[config.mk]
export PLATFORM = ihp-sg13g2
export DESIGN_NAME = aud_dsp_stream_flat
export DESIGN_NICKNAME = d
export VERILOG_FILES = /design/src/rtl/aud_dsp_stream_if.sv /design/src/rtl/aud_dsp_stream.sv /design/src/flat_wrapper.sv
export SDC_FILE = /design/constraint.sdc
export NUM_CORES = 1
export LEC_CHECK = 0
export BUFFER_PORTS_ARGS = -buffer_cell sg13g2_buf_2
export CORE_ASPECT_RATIO = 1.25
export CORE_MARGIN = 25
export CORE_UTILIZATION = 35
export DETAILED_ROUTE_END_ITERATION = 16
export PLACE_DENSITY = 0.59
export SETUP_SLACK_MARGIN = 0.15
export SKIP_CTS_REPAIR_TIMING = 1
export SLEW_MARGIN = 10
export SYNTH_ARGS = -nofsm -noshare
export SYNTH_HDL_FRONTEND = slang
export SYNTH_SLANG_ARGS = --single-unit
[constraint.sdc]
create_clock -name i_clk -period 20.2 [get_ports i_clk]
set_clock_uncertainty 0.1 [all_clocks]
set_input_delay 0 -clock i_clk [delete_from_list [all_inputs] [get_ports i_clk]]
set_output_delay 0 -clock i_clk [all_outputs]
set_load 0.01 [all_outputs]
[src/rtl/aud_dsp_stream_if.sv]
// rtl/aud_dsp_stream_if.sv - SRAM read handshake between the playback engine and recorder storage
interface aud_dsp_stream_if #(
  parameter int ADDR_W = 20,
  parameter int DATA_W = 16
);
  logic              o_sram_req;
  logic [ADDR_W-1:0] o_sram_addr;
  logic              i_sram_valid;
  logic [DATA_W-1:0] i_sram_data;

  modport master (
    output o_sram_req,
    output o_sram_addr,
    input  i_sram_valid,
    input  i_sram_data
  );

  modport slave (
    input  o_sram_req,
    input  o_sram_addr,
    output i_sram_valid,
    output i_sram_data
  );
endinterface

[src/rtl/aud_dsp_stream.sv]
// rtl/aud_dsp_stream.sv - playback engine: SRAM fetch per DAC frame with speed modes, reverse and loop
module aud_dsp_stream #(
  parameter int DATA_W = 16,
  parameter int ADDR_W = 20,
  parameter int SPD_W  = 3
) (
  input  logic              i_clk,
  input  logic              i_rst,
  input  logic              i_start,
  input  logic              i_pause,
  input  logic              i_stop,
  input  logic [1:0]        i_mode,
  input  logic [SPD_W-1:0]  i_speed,
  input  logic              i_reverse,
  input  logic              i_loop,
  input  logic              i_daclrck,
  input  logic [ADDR_W-1:0] i_start_addr,
  input  logic [ADDR_W-1:0] i_end_addr,
  aud_dsp_stream_if.master  sram,
  output logic [DATA_W-1:0] o_dac_data,
  output logic              o_finished,
  output logic              o_wrap
);

  // Product of (cur-prev) and the phase counter, wide enough for the signed quotient path.
  localparam int PW = DATA_W + SPD_W + 2;

  typedef enum logic [2:0] {
    S_IDLE,
    S_WAIT,
    S_FETCH,
    S_PLAY,
    S_PAUSE
  } state_t;

  state_t            state_q, state_d;
  logic [ADDR_W-1:0] addr_q, addr_d;
  logic [ADDR_W-1:0] start_q, start_d;
  logic [ADDR_W-1:0] end_q, end_d;
  logic [1:0]        mode_q, mode_d;
  logic [SPD_W-1:0]  speed_q, speed_d;
  logic              rev_q, rev_d;
  logic              loop_q, loop_d;
  logic [SPD_W-1:0]  cnt_q, cnt_d;
  logic [DATA_W-1:0] prev_q, prev_d;
  logic [DATA_W-1:0] cur_q, cur_d;
  logic [DATA_W-1:0] dac_q, dac_d;
  logic              req_q, req_d;
  logic              fin_q, fin_d;
  logic              wrap_q, wrap_d;
  logic              lrck_q, lrck_d;

  logic                 lr_rise;
  logic [SPD_W:0]       fac;
  logic signed [DATA_W:0] diff;
  logic signed [PW-1:0] diff_x, cnt_x, fac_x, prev_x, prod, quot, lin;
  logic [SPD_W:0]       step;
  logic                 hold_wrap;
  logic [ADDR_W:0]      addr_x, start_x, end_x, step_x, fwd_next, rev_next;
  logic                 hit;
  logic                 unused_bits;

  assign lr_rise = i_daclrck & ~lrck_q;

  // Linear interpolation between prev and cur at phase cnt/(speed+1), truncating toward zero.
  always_comb begin
    fac    = {1'b0, speed_q} + (SPD_W+1)'(1);
    diff   = $signed({cur_q[DATA_W-1], cur_q}) - $signed({prev_q[DATA_W-1], prev_q});
    diff_x = {{(PW-DATA_W-1){diff[DATA_W]}}, diff};
    cnt_x  = {{(PW-SPD_W){1'b0}}, cnt_q};
    fac_x  = {{(PW-SPD_W-1){1'b0}}, fac};
    prev_x = {{(PW-DATA_W){prev_q[DATA_W-1]}}, prev_q};
    prod   = diff_x * cnt_x;
    quot   = prod / fac_x;
    lin    = prev_x + quot;
  end

  // Address step for the current mode and boundary detection in one extra bit of headroom.
  always_comb begin
    hold_wrap = (cnt_q == speed_q);
    case (mode_q)
      2'd0:    step = (SPD_W+1)'(1);
      2'd1:    step = fac;
      default: step = hold_wrap ? (SPD_W+1)'(1) : '0;
    endcase
    addr_x   = {1'b0, addr_q};
    start_x  = {1'b0, start_q};
    end_x    = {1'b0, end_q};
    step_x   = {{(ADDR_W-SPD_W){1'b0}}, step};
    fwd_next = addr_x + step_x;
    rev_next = addr_x - step_x;
    hit      = rev_q ? (addr_x < (start_x + step_x)) : (fwd_next > end_x);
  end

  assign unused_bits = ^{lin[PW-1:DATA_W], rev_next[ADDR_W]};

  // Next-state and next-output computation for the playback FSM; stop overrides everything.
  always_comb begin
    state_d = state_q;
    addr_d  = addr_q;
    start_d = start_q;
    end_d   = end_q;
    mode_d  = mode_q;
    speed_d = speed_q;
    rev_d   = rev_q;
    loop_d  = loop_q;
    cnt_d   = cnt_q;
    prev_d  = prev_q;
    cur_d   = cur_q;
    dac_d   = dac_q;
    req_d   = req_q;
    fin_d   = fin_q;
    wrap_d  = 1'b0;
    lrck_d  = i_daclrck;

    case (state_q)
      S_IDLE: begin
        if (i_start && !i_stop) begin
          state_d = S_WAIT;
          addr_d  = i_reverse ? i_end_addr : i_start_addr;
          cnt_d   = '0;
          prev_d  = '0;
          fin_d   = 1'b0;
        end
      end
      S_WAIT: begin
        if (lr_rise) begin
          state_d = S_FETCH;
          mode_d  = i_mode;
          speed_d = i_speed;
          rev_d   = i_reverse;
          loop_d  = i_loop;
          start_d = i_start_addr;
          end_d   = i_end_addr;
          req_d   = 1'b1;
        end
      end
      S_FETCH: begin
        if (sram.i_sram_valid && req_q) begin
          cur_d   = sram.i_sram_data;
          req_d   = 1'b0;
          state_d = S_PLAY;
        end
      end
      S_PLAY: begin
        dac_d = (mode_q == 2'd3) ? lin[DATA_W-1:0] : cur_q;
        if (mode_q[1]) begin
          cnt_d = hold_wrap ? '0 : cnt_q + SPD_W'(1);
          if (mode_q == 2'd3 && hold_wrap) begin
            prev_d = cur_q;
          end
        end
        if (hit) begin
          if (loop_q) begin
            addr_d  = rev_q ? end_q : start_q;
            cnt_d   = '0;
            prev_d  = '0;
            wrap_d  = 1'b1;
            state_d = S_WAIT;
          end else begin
            fin_d   = 1'b1;
            addr_d  = '0;
            state_d = S_IDLE;
          end
        end else begin
          addr_d  = rev_q ? rev_next[ADDR_W-1:0] : fwd_next[ADDR_W-1:0];
          state_d = i_pause ? S_PAUSE : S_WAIT;
        end
      end
      S_PAUSE: begin
        dac_d = '0;
        if (i_start) begin
          state_d = S_WAIT;
        end
      end
      default: state_d = S_IDLE;
    endcase

    if (i_stop && state_q != S_IDLE) begin
      state_d = S_IDLE;
      dac_d   = '0;
      addr_d  = '0;
      req_d   = 1'b0;
      fin_d   = fin_q;
      wrap_d  = 1'b0;
      cnt_d   = cnt_q;
      prev_d  = prev_q;
    end
  end

  // State and output registers; reset clears everything immediately.
  always_ff @(posedge i_clk or posedge i_rst) begin
    if (i_rst) begin
      state_q <= S_IDLE;
      addr_q  <= '0;
      start_q <= '0;
      end_q   <= '0;
      mode_q  <= '0;
      speed_q <= '0;
      rev_q   <= 1'b0;
      loop_q  <= 1'b0;
      cnt_q   <= '0;
      prev_q  <= '0;
      cur_q   <= '0;
      dac_q   <= '0;
      req_q   <= 1'b0;
      fin_q   <= 1'b0;
      wrap_q  <= 1'b0;
      lrck_q  <= 1'b0;
    end else begin
      state_q <= state_d;
      addr_q  <= addr_d;
      start_q <= start_d;
      end_q   <= end_d;
      mode_q  <= mode_d;
      speed_q <= speed_d;
      rev_q   <= rev_d;
      loop_q  <= loop_d;
      cnt_q   <= cnt_d;
      prev_q  <= prev_d;
      cur_q   <= cur_d;
      dac_q   <= dac_d;
      req_q   <= req_d;
      fin_q   <= fin_d;
      wrap_q  <= wrap_d;
      lrck_q  <= lrck_d;
    end
  end

  assign sram.o_sram_req  = req_q;
  assign sram.o_sram_addr = addr_q;
  assign o_dac_data       = dac_q;
  assign o_finished       = fin_q;
  assign o_wrap           = wrap_q;

endmodule
[src/flat_wrapper.sv]
// flat-port wrapper written by rule: the top's interface ports become plain ports
module aud_dsp_stream_flat 
#(
  parameter int DATA_W = 16,
  parameter int ADDR_W = 20,
  parameter int SPD_W  = 3
)
  (i_clk, i_rst, i_start, i_pause, i_stop, i_mode, i_speed, i_reverse, i_loop, i_daclrck, i_start_addr, i_end_addr, o_dac_data, o_finished, o_wrap, sram_o_sram_req, sram_o_sram_addr, sram_i_sram_valid, sram_i_sram_data);
  aud_dsp_stream_if #(.ADDR_W(ADDR_W), .DATA_W(DATA_W)) sram_i ();
  input  logic i_clk;
  input  logic i_rst;
  input  logic i_start;
  input  logic i_pause;
  input  logic i_stop;
  input  logic [1:0] i_mode;
  input  logic [SPD_W-1:0] i_speed;
  input  logic i_reverse;
  input  logic i_loop;
  input  logic i_daclrck;
  input  logic [ADDR_W-1:0] i_start_addr;
  input  logic [ADDR_W-1:0] i_end_addr;
  output logic [DATA_W-1:0] o_dac_data;
  output logic o_finished;
  output logic o_wrap;
  output wire logic [$bits(sram_i.o_sram_req)-1:0] sram_o_sram_req;
  output wire logic [$bits(sram_i.o_sram_addr)-1:0] sram_o_sram_addr;
  input wire logic [$bits(sram_i.i_sram_valid)-1:0] sram_i_sram_valid;
  input wire logic [$bits(sram_i.i_sram_data)-1:0] sram_i_sram_data;
  assign sram_o_sram_req = sram_i.o_sram_req;
  assign sram_o_sram_addr = sram_i.o_sram_addr;
  assign sram_i.i_sram_valid = sram_i_sram_valid;
  assign sram_i.i_sram_data = sram_i_sram_data;
  aud_dsp_stream #(.DATA_W(DATA_W), .ADDR_W(ADDR_W), .SPD_W(SPD_W)) u_core (.i_clk(i_clk), .i_rst(i_rst), .i_start(i_start), .i_pause(i_pause), .i_stop(i_stop), .i_mode(i_mode), .i_speed(i_speed), .i_reverse(i_reverse), .i_loop(i_loop), .i_daclrck(i_daclrck), .i_start_addr(i_start_addr), .i_end_addr(i_end_addr), .sram(sram_i), .o_dac_data(o_dac_data), .o_finished(o_finished), .o_wrap(o_wrap));
endmodule
* After elaboration in Yosys (flattened, before gate mapping)
Index checks and enable logic that the tools add are counted.
** Word-level totals
- Register bits after elaboration :: 125
- Input bits :: 70
- Output and inout bits :: 39
- Logic and storage cells :: 110
** Operators by class
- Add/sub/neg operators :: 7
- $mul :: 1
- Div/mod/pow operators :: 1
- Magnitude comparators :: 2
- Eq/ne operators :: 14
- Mux-type cells :: 47
- Bitwise gates (word level) :: 3
- Reductions and logical operators :: 19
** Operators by type and width (count)
- 2-to-1 mux 20 bit :: 7
- 2-to-1 mux 16 bit :: 7
- one-hot mux 16 bit (2 select lines) :: 2
- adder 20 x 4 -> 21 bit :: 2
- one-hot mux 20 bit (2 select lines) :: 1
- 2-to-1 mux 3 bit :: 12
- divider 21 x 5 -> 21 bit :: 1
- > comparator 21 x 20 -> 1 bit :: 1
- < comparator 20 x 21 -> 1 bit :: 1
- multiplier 17 x 4 -> 21 bit :: 1
- subtractor 20 x 4 -> 20 bit :: 1
- subtractor 16 x 16 -> 17 bit :: 1
- adder 16 bit :: 1
- one-hot mux 3 bit (5 select lines) :: 1
- 2-to-1 mux 1 bit :: 13
- nonzero test 3 bit :: 4
- != test 3 x 1 -> 1 bit (second input constant) :: 3
- one-hot mux 4 bit (2 select lines) :: 1
- == test 3 x 2 -> 1 bit (second input constant) :: 2
- one-hot mux 3 bit (2 select lines) :: 1
- AND reduction 2 bit :: 3
- AND reduction 3 bit :: 2
- AND reduction 5 bit :: 1
- adder 3 x 1 -> 4 bit (second input constant) :: 1
- other kinds (18) :: 24

* Depth between registers and ports, before layout
Gate-level depths: netlist of the first run.
- Word-level depth :: 9
- Gate-level depth with buffers :: 139
- Mapped depth without buffers :: 96

* Worst setup path before layout of the first run
OpenSTA, ideal clock, no wires.
- Kind :: register to register
- From :: register u_core.cur_q[0]
- To :: register u_core.dac_q[15] (netlist: u_core.o_dac_data[15])
- Arrival :: 14.376 ns
- Path slack :: 5.605 ns
- Stages on the path, launching flop included :: 134
- Path buffers :: 37
- Clock period less this slack :: 14.595 ns
- Cells stage by stage :: dfrbpq_1 > buf_8 > nand2b_1 > buf_4 > a221oi_1 > a21o_2 > buf_8 > o21ai_1 > buf_4 > a221oi_1 > buf_4 > or3_1 > buf_1 > and2_1 > buf_2 > mux2_1 > a22oi_1 > xor2_1 > [... 98 more ...] > o21ai_1 > xnor2_1 > a22oi_1 > o21ai_1 > a21oi_2 > nor2_1 > o21ai_1 > a21oi_2 > o21ai_1 > a21oi_2 > o21ai_1 > a22oi_1 > o21ai_1 > a22oi_1 > o21ai_1 > xnor2_1 > a21oi_1 > a21o_1
** Between the ends
- Cells in the longest elaborated chain, start to end :: 7
** Ends and longest elaborated chain
- start, declared :: RTL line aud_dsp_stream.sv:46 : logic [DATA_W-1:0] cur_q, cur_d;
- start signal, assigned :: RTL line aud_dsp_stream.sv:221 : cur_q <= cur_d;
- subtractor 16 x 16 -> 17 bit :: RTL line aud_dsp_stream.sv:68 : diff = $signed({cur_q[DATA_W-1], cur_q}) - $signed({prev_q[DATA_W-1], prev_q});
- multiplier 17 x 4 -> 21 bit :: RTL line aud_dsp_stream.sv:73 : prod = diff_x * cnt_x;
- divider 21 x 5 -> 21 bit :: RTL line aud_dsp_stream.sv:74 : quot = prod / fac_x;
- adder 16 bit :: RTL line aud_dsp_stream.sv:75 : lin = prev_x + quot;
- 2-to-1 mux 16 bit :: RTL line aud_dsp_stream.sv:146 : dac_d = (mode_q == 2'd3) ? lin[DATA_W-1:0] : cur_q;
- one-hot mux 16 bit (2 select lines) :: RTL line aud_dsp_stream.sv:116 : case (state_q)
- 2-to-1 mux 16 bit :: RTL line aud_dsp_stream.sv:179 : if (i_stop && state_q != S_IDLE) begin
- end signal, assigned :: RTL line aud_dsp_stream.sv:205 : dac_q <= '0;
- end signal, assigned :: RTL line aud_dsp_stream.sv:222 : dac_q <= dac_d;
- end, declared :: RTL line aud_dsp_stream.sv:47 : logic [DATA_W-1:0] dac_q, dac_d;
No other way between the ends.
A chain may end at the register's enable or synchronous reset.

* Worst setup path after layout of the first run
- From :: register u_core.cur_q[2]
- To :: register u_core.dac_q[14] (netlist: u_core.o_dac_data[14])
Same word-level chain as after synthesis.

==> metrics.yaml, run 1 <==
run_status:
  status: "finished, violations left"
  violations: "fanout limit"
timing:
  finalSetupViolations: 0
  holdWs_ns: 0.0834
  period_share_pct: 90.9
  hold_viol: 0
  relSlewSlack_pct: 74.5
  grt_setup_unrepaired: "false"
  fmax_mhz: 54.5
  fin_tns_setup_ns: 0
  worst_pin_slew_ns: 0.640
  slew_violations: 0
  min_period_ns: 18.36
  drv_fanout: 1
route:
  routedWlPerCell_um: 29.3
  dr.pass1.iters: 5
  wirelength_mm: 91.6
  routed_via_density: 7.04
  antenna_left: 0
  routed-wl-metal4_mm: 6.21
  drc: 0
  wl_metal3_mm: 38.5
  metal2_length_mm: 46.9
  drt-initial-drc-count: 1720
  vias: 21995
hold_path:
  whs_path_depth: 2
  worstHoldEndpoint: "u_core.lrck_q"
  hp-start: "i_daclrck"
  hp-class: "primary input to flop"
synthesis:
  synth_fp_nets: 3189
  ys.flop_type: "dfrbpq_1"
  ys_types: 40
  syn_avg_cell_area_sq_um: 11.6
  seq_area_frac_synth_pct: 17.0
  ys_ff_latch: 125
  synth.area.top_cells: "dfrbpq_1, o21ai_1, xnor2_1, nand2_1, mux2_1"
  yosys_warnings: 1
  synthCells: 3119
  syn_area_sq_um: 36000
  synth_top_area_share_pct: 17.0
  synth_most_common_cell: "o21ai_1"
  synth_top_area_cell: "dfrbpq_1"
  synth_commonest_cells: "o21ai_1, nand2_1, nor2_1"
floorplanning:
  pin_count: 109
  fp.dieW_um: 337
  dieArea_sq_um: 138000
  die_h_um: 409
  core-area_sq_um: 102000
  fp-row-count: 94
  tapCellCount: 0
  initial_utilization_pct: 35.4
global_routing:
  track_usage_pct: 8.46
  grt_first_pass_wirelength_mm: 139
  grt_pass1_vias: 20310
  grt_overflow_total: 0
  grt_max_degree: 17
  antenna_found_initial: 0
setup_path:
  crit_top_cell: "o21ai_1"
  cpMaxStageDelayCell: "a221oi_1"
  r2r_start: "u_core.cur_q[2]"
  r2r_slack_ns: 1.84
  critPathKind: "flop to flop"
  cp_data_arrival_time_ns: 18.42
  cp_num_buf_inv: 4
  required_ns: 20.26
  critical_path.startpoint_type: "flop"
  cp-end-kind: "flop"
  r2r_cells: 100
  max_stage_delay_ns: 0.46
  path_max_fanout: 8
  r2r_end: "u_core.o_dac_data[14]"
  crit_family: "compound AO/OA/AOI/OAI gates"
placement:
  hpwl_mm: 74.8
  place_congestion: 0.550
  port-buffer-count: 108
cts:
  clk_pin_slew_ns: 0.02
  clk_latency_ns: 0.30
  cts_sinks: 125
  clockBufferDepth: 3
  cts-htree-levels: 5
  tritoncts: "done"
  clockRootBuffer: "buf_16"
  cts_buffers: 49
layout:
  fillers: 6778
  regArea_sq_um: 6120
  synthToLayoutAreaGrowth_pct: 4.80
  multi_input_area_sq_um: 24900
  drive_above_1_share_pct: 6.69
  nets: 3195
  final_util_pct: 37.1
  n_antenna_cell: 0
run:
  maxCapViolCount: 0
worst max-delay path by stage:
stage	slack [ns]	to	depth (start not counted)	start
2_1_floorplan	5.61	u_core.o_dac_data[15]	133	u_core.cur_q[0]
3_3_place_gp	2.47	u_core.o_dac_data[15]	100	u_core.cur_q[2]
3_5_place_dp	2.10	u_core.o_dac_data[14]	100	u_core.cur_q[2]
4_1_cts	2.02	u_core.o_dac_data[14]	100	u_core.cur_q[2]
5_1_grt	0.21	u_core.o_dac_data[14]	100	u_core.cur_q[2]
6_report	1.84	u_core.o_dac_data[14]	100	u_core.cur_q[2]
metrics by stage:
stage	instances	setup WS, ns	instance area [sq um]
after floorplan	3119	5.61	36000
after global routing	3126	0.215	37800
after global placement	3001	2.47	34300
final	3126	1.84	37800
after detailed placement	3001	2.10	34300
after CTS	3053	2.02	36600
registers in the layout, summed over array words and instances, names as in the netlist, 16 cells and up:
name                     flops
u_core.cur_q                16
u_core.end_q                20
u_core.o_dac_data           16
u_core.prev_q               16
u_core.sram.o_sram_addr     20
u_core.start_q              20
metal layers:
metal   track usage, %  vias up  share of wire, %
Metal4           0.133        2               6.8
Metal2            22.0    10390                51
Metal5               0        -             0.019
Metal3            12.6      836                42
Metal1               -    10767                 -
worst reg2reg max path, delay by kind of cell, from the launching register on:
family	cells	stage delay, ns
xor gates and xnor gates	9	1.71
muxes	3	0.67
DFF	1	0.18
and+or+nand+nor	32	5.80
buffers and inverters	4	0.70
AOI/OAI and AO/OA	52	9.08
area by class of cell:
| class | instances | area share [%] |
|---|---|---|
| Timing Repair Buffer | 395 | 9.86 |
| Multi-Input combinational cell | 2404 | 65.8 |
| Sequential cell | 125 | 16.2 |
| Clock inverter | 3 | 0.0432 |
| Inverter | 150 | 2.17 |
| Clock buffer | 49 | 5.88 |
cell usage in the layout, fill, tap and decap left out, types with 69 or more instances in the layout:
master / instances
o21ai_1: 370
nand2_1: 297
nor2_1: 249
buf_1: 215
a21oi_1: 203
xnor2_1: 177
inv_1: 152
dfrbpq_1: 125
nand3_1: 122
buf_2: 108
a22oi_1: 107
mux2_1: 106
a221oi_1: 95
nor3_1: 92
and2_1: 81
dlygate4sd3_1: 71
nand2b_1: 69
a21o_1: 69
kinds of logic (layout without fill, tap and decap cells):
family	after synthesis	after routing	share of synthesized area, %
AO/OA/AOI/OAI	863	863	24.7
XOR/XNOR	226	226	9.10
multiplexers	108	108	5.45
buffers and inverters	590	597	14.0
AND/OR/NAND/NOR	1207	1207	29.8
flip-flops	125	125	17.0
Power of run 1 is left out: the tool's default activity adds up to more than one toggle a clock period on the data nets, which glitch-free logic cannot reach.
==> run 2: changes to the inputs <==
--- a/config.mk
+++ b/config.mk
@@ -5,12 +5,16 @@
 export SDC_FILE = /design/constraint.sdc
 export NUM_CORES = 1
 export LEC_CHECK = 0
+export ABC_CLOCK_PERIOD_IN_PS = 20200
 export BUFFER_PORTS_ARGS = -buffer_cell sg13g2_buf_2
+export CELL_PAD_IN_SITES_DETAIL_PLACEMENT = 1
+export CELL_PAD_IN_SITES_GLOBAL_PLACEMENT = 2
 export CORE_ASPECT_RATIO = 1.25
 export CORE_MARGIN = 25
 export CORE_UTILIZATION = 35
+export CTS_BUF_LIST = sg13g2_buf_16
 export DETAILED_ROUTE_END_ITERATION = 16
-export PLACE_DENSITY = 0.59
+export PLACE_DENSITY = 0.84
 export SETUP_SLACK_MARGIN = 0.15
 export SKIP_CTS_REPAIR_TIMING = 1
 export SLEW_MARGIN = 10
==> run 2 against run 1 <==
The run still ends with fanout limit unresolved. Via count is 3.6% higher. Sequential cell count unchanged. Non-clock buffer count is 8 higher. First-iteration DRC count is 21% higher. Setup slack worse by 0.26 ns. Count of clock-buffer cells in the layout unchanged. Register-to-register slack got worse by 0.26 ns. Critical path type unchanged.
==> metrics.yaml, run 2 (same netlist as run 1, synthesis figures left out) <==
run_status:
  status: "finished, violations left"
  violations: "fanout limit"
run:
  maxCapViolCount: 0
timing:
  period_share_pct: 92.2
  finalSetupViolations: 0
  hold_viol: 0
  fmax_mhz: 53.7
  slew_violations: 0
  relSlewSlack_pct: 73.4
  grt_setup_unrepaired: "false"
  min_period_ns: 18.62
  drv_fanout: 1
  worst_pin_slew_ns: 0.667
  holdWs_ns: 0.0253
  fin_tns_setup_ns: 0
floorplanning:
  tapCellCount: 0
  initial_utilization_pct: 35.4
  fp.dieW_um: 337
  pin_count: 109
  core-area_sq_um: 102000
  fp-row-count: 94
  die_h_um: 409
  dieArea_sq_um: 138000
route:
  drc: 0
  dr.pass1.iters: 5
  routed-wl-metal4_mm: 6.28
  antenna_left: 0
  routedWlPerCell_um: 33.1
  routed_via_density: 7.27
  metal2_length_mm: 56.4
  wirelength_mm: 104
  drt-initial-drc-count: 2076
  wl_metal3_mm: 41.0
  vias: 22789
layout:
  drive_above_1_share_pct: 6.80
  synthToLayoutAreaGrowth_pct: 4.92
  n_antenna_cell: 0
  nets: 3203
  finalNonFillerCells: 3134
  layout_common_cells: "o21ai_1, nand2_1, nor2_1, buf_1, a21oi_1"
  final_common_cell: "o21ai_1"
global_routing:
  grt_max_degree: 17
  grt_first_pass_wirelength_mm: 156
  track_usage_pct: 9.47
  grt_pass1_vias: 21870
  grt_overflow_total: 0
  antenna_found_initial: 0
cts:
  clockRootBuffer: "buf_16"
  cts_buffers: 49
  clockBufferDepth: 3
  clk_pin_slew_ns: 0.02
  tritoncts: "done"
  cts-htree-levels: 5
  clk_latency_ns: 0.30
  cts_sinks: 125
setup_path:
  path_max_fanout: 8
  cpMaxStageDelayCell: "o21ai_1"
  max_stage_delay_ns: 0.33
  crit_family: "compound AO/OA/AOI/OAI gates"
  required_ns: 20.25
  crit_top_cell: "o21ai_1"
  cp_data_arrival_time_ns: 18.68
  critical_path.startpoint_type: "flop"
  cp-end-kind: "flop"
  critPathKind: "flop to flop"
  cp_num_buf_inv: 10
placement:
  placedCellCount: 2996
  place_congestion: 0.544
  hpwl_mm: 83.4
  port-buffer-count: 108
hold_path:
  hp-class: "primary input to flop"
==> run 2: path summary, 6_finish.rpt <==
kind / from / to / slack (ns) / depth (start not counted)
worst max-delay path: u_core.prev_q[0] / u_core.o_dac_data[14] / 1.58 / 106
worst min-delay path: i_reverse / u_core.sram.o_sram_addr[5] / 0.03 / 5
worst max register to register: u_core.prev_q[0] / u_core.o_dac_data[14] / 1.58 / 106
worst min register to register: u_core.o_finished / u_core.o_finished / 0.21 / 2
max in group asynchronous: i_rst / u_core.cur_q[3] / 18.44 / 8
min in group asynchronous: i_rst / u_core.end_q[18] / 0.31 / 3
==> run 2: metrics by stage <==
step,cell area (sq um),utilization [%],worst slack (ns)
3_5_place_dp,34300,33.7,1.27
6_report,37800,37.1,1.58
3_3_place_gp,34300,33.7,2.14
4_1_cts,36500,35.9,1.15
5_1_grt,37800,37.1,0.143
2_1_floorplan,36000,-,5.61
==> run 2: worst register-to-register path: cells and delay by family (launching register included) <==
kind	cells	stage delay [ns]
compound gates	55	8.94
xor+xnor	5	0.88
buf+inv	10	1.65
flops	1	0.25
mux	4	0.80
simple gates	32	5.86
==> run 2: area by class of cell <==
type                       count  area (sq um)
fill                        7717         64000
timing repair buffer         403          3760
clock buffer                  49          2220
sequential                   125          6120
clock inverter                 3          16.3
inverter                     150           818
multi-input combinational   2404         24900
==> run 2: metal layers <==
metal	track usage, %	part of all wire (%)	up-vias
Metal5	0	0.075	-
Metal4	0.475	6.1	9
Metal3	13.2	40	872
Metal2	25.5	54	11106
Metal1	-	-	10802
Power of run 2 is left out for the same reason.
==> run 3: changes to the inputs <==
--- a/config.mk
+++ b/config.mk
@@ -5,6 +5,7 @@
 export SDC_FILE = /design/constraint.sdc
 export NUM_CORES = 1
 export LEC_CHECK = 0
+export ABC_AREA = 1
 export ABC_CLOCK_PERIOD_IN_PS = 20200
 export BUFFER_PORTS_ARGS = -buffer_cell sg13g2_buf_2
 export CELL_PAD_IN_SITES_DETAIL_PLACEMENT = 1
@@ -14,7 +15,7 @@
 export CORE_UTILIZATION = 35
 export CTS_BUF_LIST = sg13g2_buf_16
 export DETAILED_ROUTE_END_ITERATION = 16
-export PLACE_DENSITY = 0.84
+export PLACE_DENSITY = 0.88
 export SETUP_SLACK_MARGIN = 0.15
 export SKIP_CTS_REPAIR_TIMING = 1
 export SLEW_MARGIN = 10
==> run 3 against run 2 <==
The run still ends with fanout limit unresolved. Via count shrank 31%. Maximum frequency grew 25%. Critical path depth grew 50. Synthesized area shrank 28%. Sequential cell count is the same. Utilization grew 4.4 points. Largest cell class unchanged. Die area shrank 25%. Global-route usage shrank 0.94 points. Cell area shrank 21%. Routed wire length shrank 33%. Critical path type unchanged. Non-clock buffer count shrank 109. Synthesized cell count shrank 22%.
==> metrics.yaml, run 3 <==
run_status:
  status: "finished, violations left"
  violations: "fanout limit"
setup_path:
  critPathKind: "flop to flop"
  path_max_fanout: 7
  r2r_cells: 156
  cp-end-kind: "flop"
  critical_path.startpoint_type: "flop"
  crit_top_cell: "nand2_2"
  cpMaxStageDelayCell: "dfrbpq_1"
  required_ns: 20.27
  max_stage_delay_ns: 0.20
  cp_data_arrival_time_ns: 14.91
timing:
  relSlewSlack_pct: 78.0
  grt_setup_unrepaired: "false"
  min_period_ns: 14.84
  fin_tns_setup_ns: 0
  fmax_mhz: 67.4
  period_share_pct: 73.5
  drv_fanout: 1
  finalSetupViolations: 0
  worst_pin_slew_ns: 0.551
  slew_violations: 0
  hold_viol: 0
route:
  antenna_left: 0
  routedWlPerCell_um: 26.0
  vias: 15779
  routed_via_density: 5.91
  dr.pass1.iters: 5
  drc: 0
  wirelength_mm: 69.3
  drt-initial-drc-count: 733
placement:
  place_congestion: 0.539
  hpwl_mm: 56.8
  port-buffer-count: 108
cts:
  clk_pin_slew_ns: 0.02
  cts_buffers: 49
  cts-htree-levels: 5
  clockRootBuffer: "buf_16"
  tritoncts: "done"
  clk_latency_ns: 0.29
  clockBufferDepth: 3
  cts_sinks: 125
synthesis:
  synthSimpleGateAreaFrac_pct: 40.4
  synthMuxAreaShare_pct: 1.05
  ys_types: 32
  synthXorXnorAreaFrac_pct: 9.16
  synth_fp_nets: 2504
  synth-compound-area-share_pct: 14.5
  synth_most_common_cell: "nand2_1"
  synth_comb_area_leader: "simple AND/OR/NAND/NOR gates"
  synth.area.top_cells: "dfrbpq_1, nand2_1, nor2_1, xnor2_1, inv_1"
  synth_top_area_cell: "dfrbpq_1"
  syn_avg_cell_area_sq_um: 10.6
  seq_area_frac_synth_pct: 23.7
  syn_area_sq_um: 25800
  ys_ff_latch: 125
  yosys_warnings: 1
  ys.flop_type: "dfrbpq_1"
  synth_top_area_share_pct: 23.7
  synth_commonest_cells: "nand2_1, inv_1, nor2_1"
  synthCells: 2434
floorplanning:
  tapCellCount: 0
  die_h_um: 354
  fp.dieW_um: 293
  core-area_sq_um: 72400
  initial_utilization_pct: 35.7
  pin_count: 109
  fp-row-count: 79
  dieArea_sq_um: 104000
hold_path:
  hp-class: "primary input to flop"
  whs_path_depth: 2
global_routing:
  grt_pass1_vias: 15846
  track_usage_pct: 8.54
  grt_first_pass_wirelength_mm: 106
  grt_max_degree: 17
  antenna_found_initial: 0
  grt_overflow_total: 0
layout:
  nets: 2739
  fillers: 5647
  final_common_cell: "nand2_1"
  n_antenna_cell: 0
  drive_above_1_share_pct: 10.6
  layout_common_cells: "nand2_1, inv_1, nor2_1, nand3_1, o21ai_1"
  multi_input_area_sq_um: 16800
  regArea_sq_um: 6120
  synthToLayoutAreaGrowth_pct: 16.2
run:
  maxCapViolCount: 0
==> run 3: layer usage <==
layer	track usage [%]	vias up	part of all wire (%)	wire length [um]
Metal1	-	8240	-	-
Metal2	22.5	7228	57	39400
Metal3	12.5	311	40	27700
Metal4	0.135	0	3.2	2230
Metal5	0	-	0	0
==> run 3: path summary, 6_finish.rpt <==
check	slack, ns	endpoint	startpoint
min in group asynchronous	0.34	u_core.o_dac_data[2]	i_rst
worst max register to register	5.36	u_core.o_dac_data[15]	u_core.prev_q[0]
max in group asynchronous	18.13	u_core.o_wrap	i_rst
worst min-delay path	0.09	u_core.lrck_q	i_daclrck
worst min register to register	0.19	u_core.start_q[13]	u_core.start_q[13]
worst max-delay path	5.36	u_core.o_dac_data[15]	u_core.prev_q[0]
==> run 3: kinds of logic (layout without fill, tap and decap cells) <==
family	Yosys count	in the layout
compound gates	395	395
xor+xnor	163	163
buf+inv	450	686
flops	125	125
mux	15	15
simple gates	1286	1286
==> run 3: per-stage QoR <==
step	utilization [%]	instance area, sq um	hold slack (ns)	setup WS (ns)	instances
6_report	41.5	30000	0.0850	5.36	2670
5_1_grt	41.5	30000	0.0453	3.49	2670
4_1_cts	39.9	28900	-0.345	5.45	2600
3_5_place_dp	36.8	26700	0.00427	5.52	2548
3_3_place_gp	36.8	26700	-0.000341	6.31	2548
2_1_floorplan	-	25800	-0.0678	8.15	2434
==> run 3: cell type report <==
type                            instances  area share, %
Clock buffer                           49           7.40
Timing Repair Buffer                  294           9.87
Sequential cell                       125           20.4
Multi-Input combinational cell       1859           56.0
Clock inverter                          3         0.0544
Inverter                              340           6.26
==> run 3: critical path, delay by kind of cell, from the launching register on <==
family,cells,cell delay (ns)
simple gates,130,11.25
compound gates,10,1.43
buf+inv,8,0.44
xor+xnor,8,1.29
flops,1,0.20
Power of run 3 is left out for the same reason.
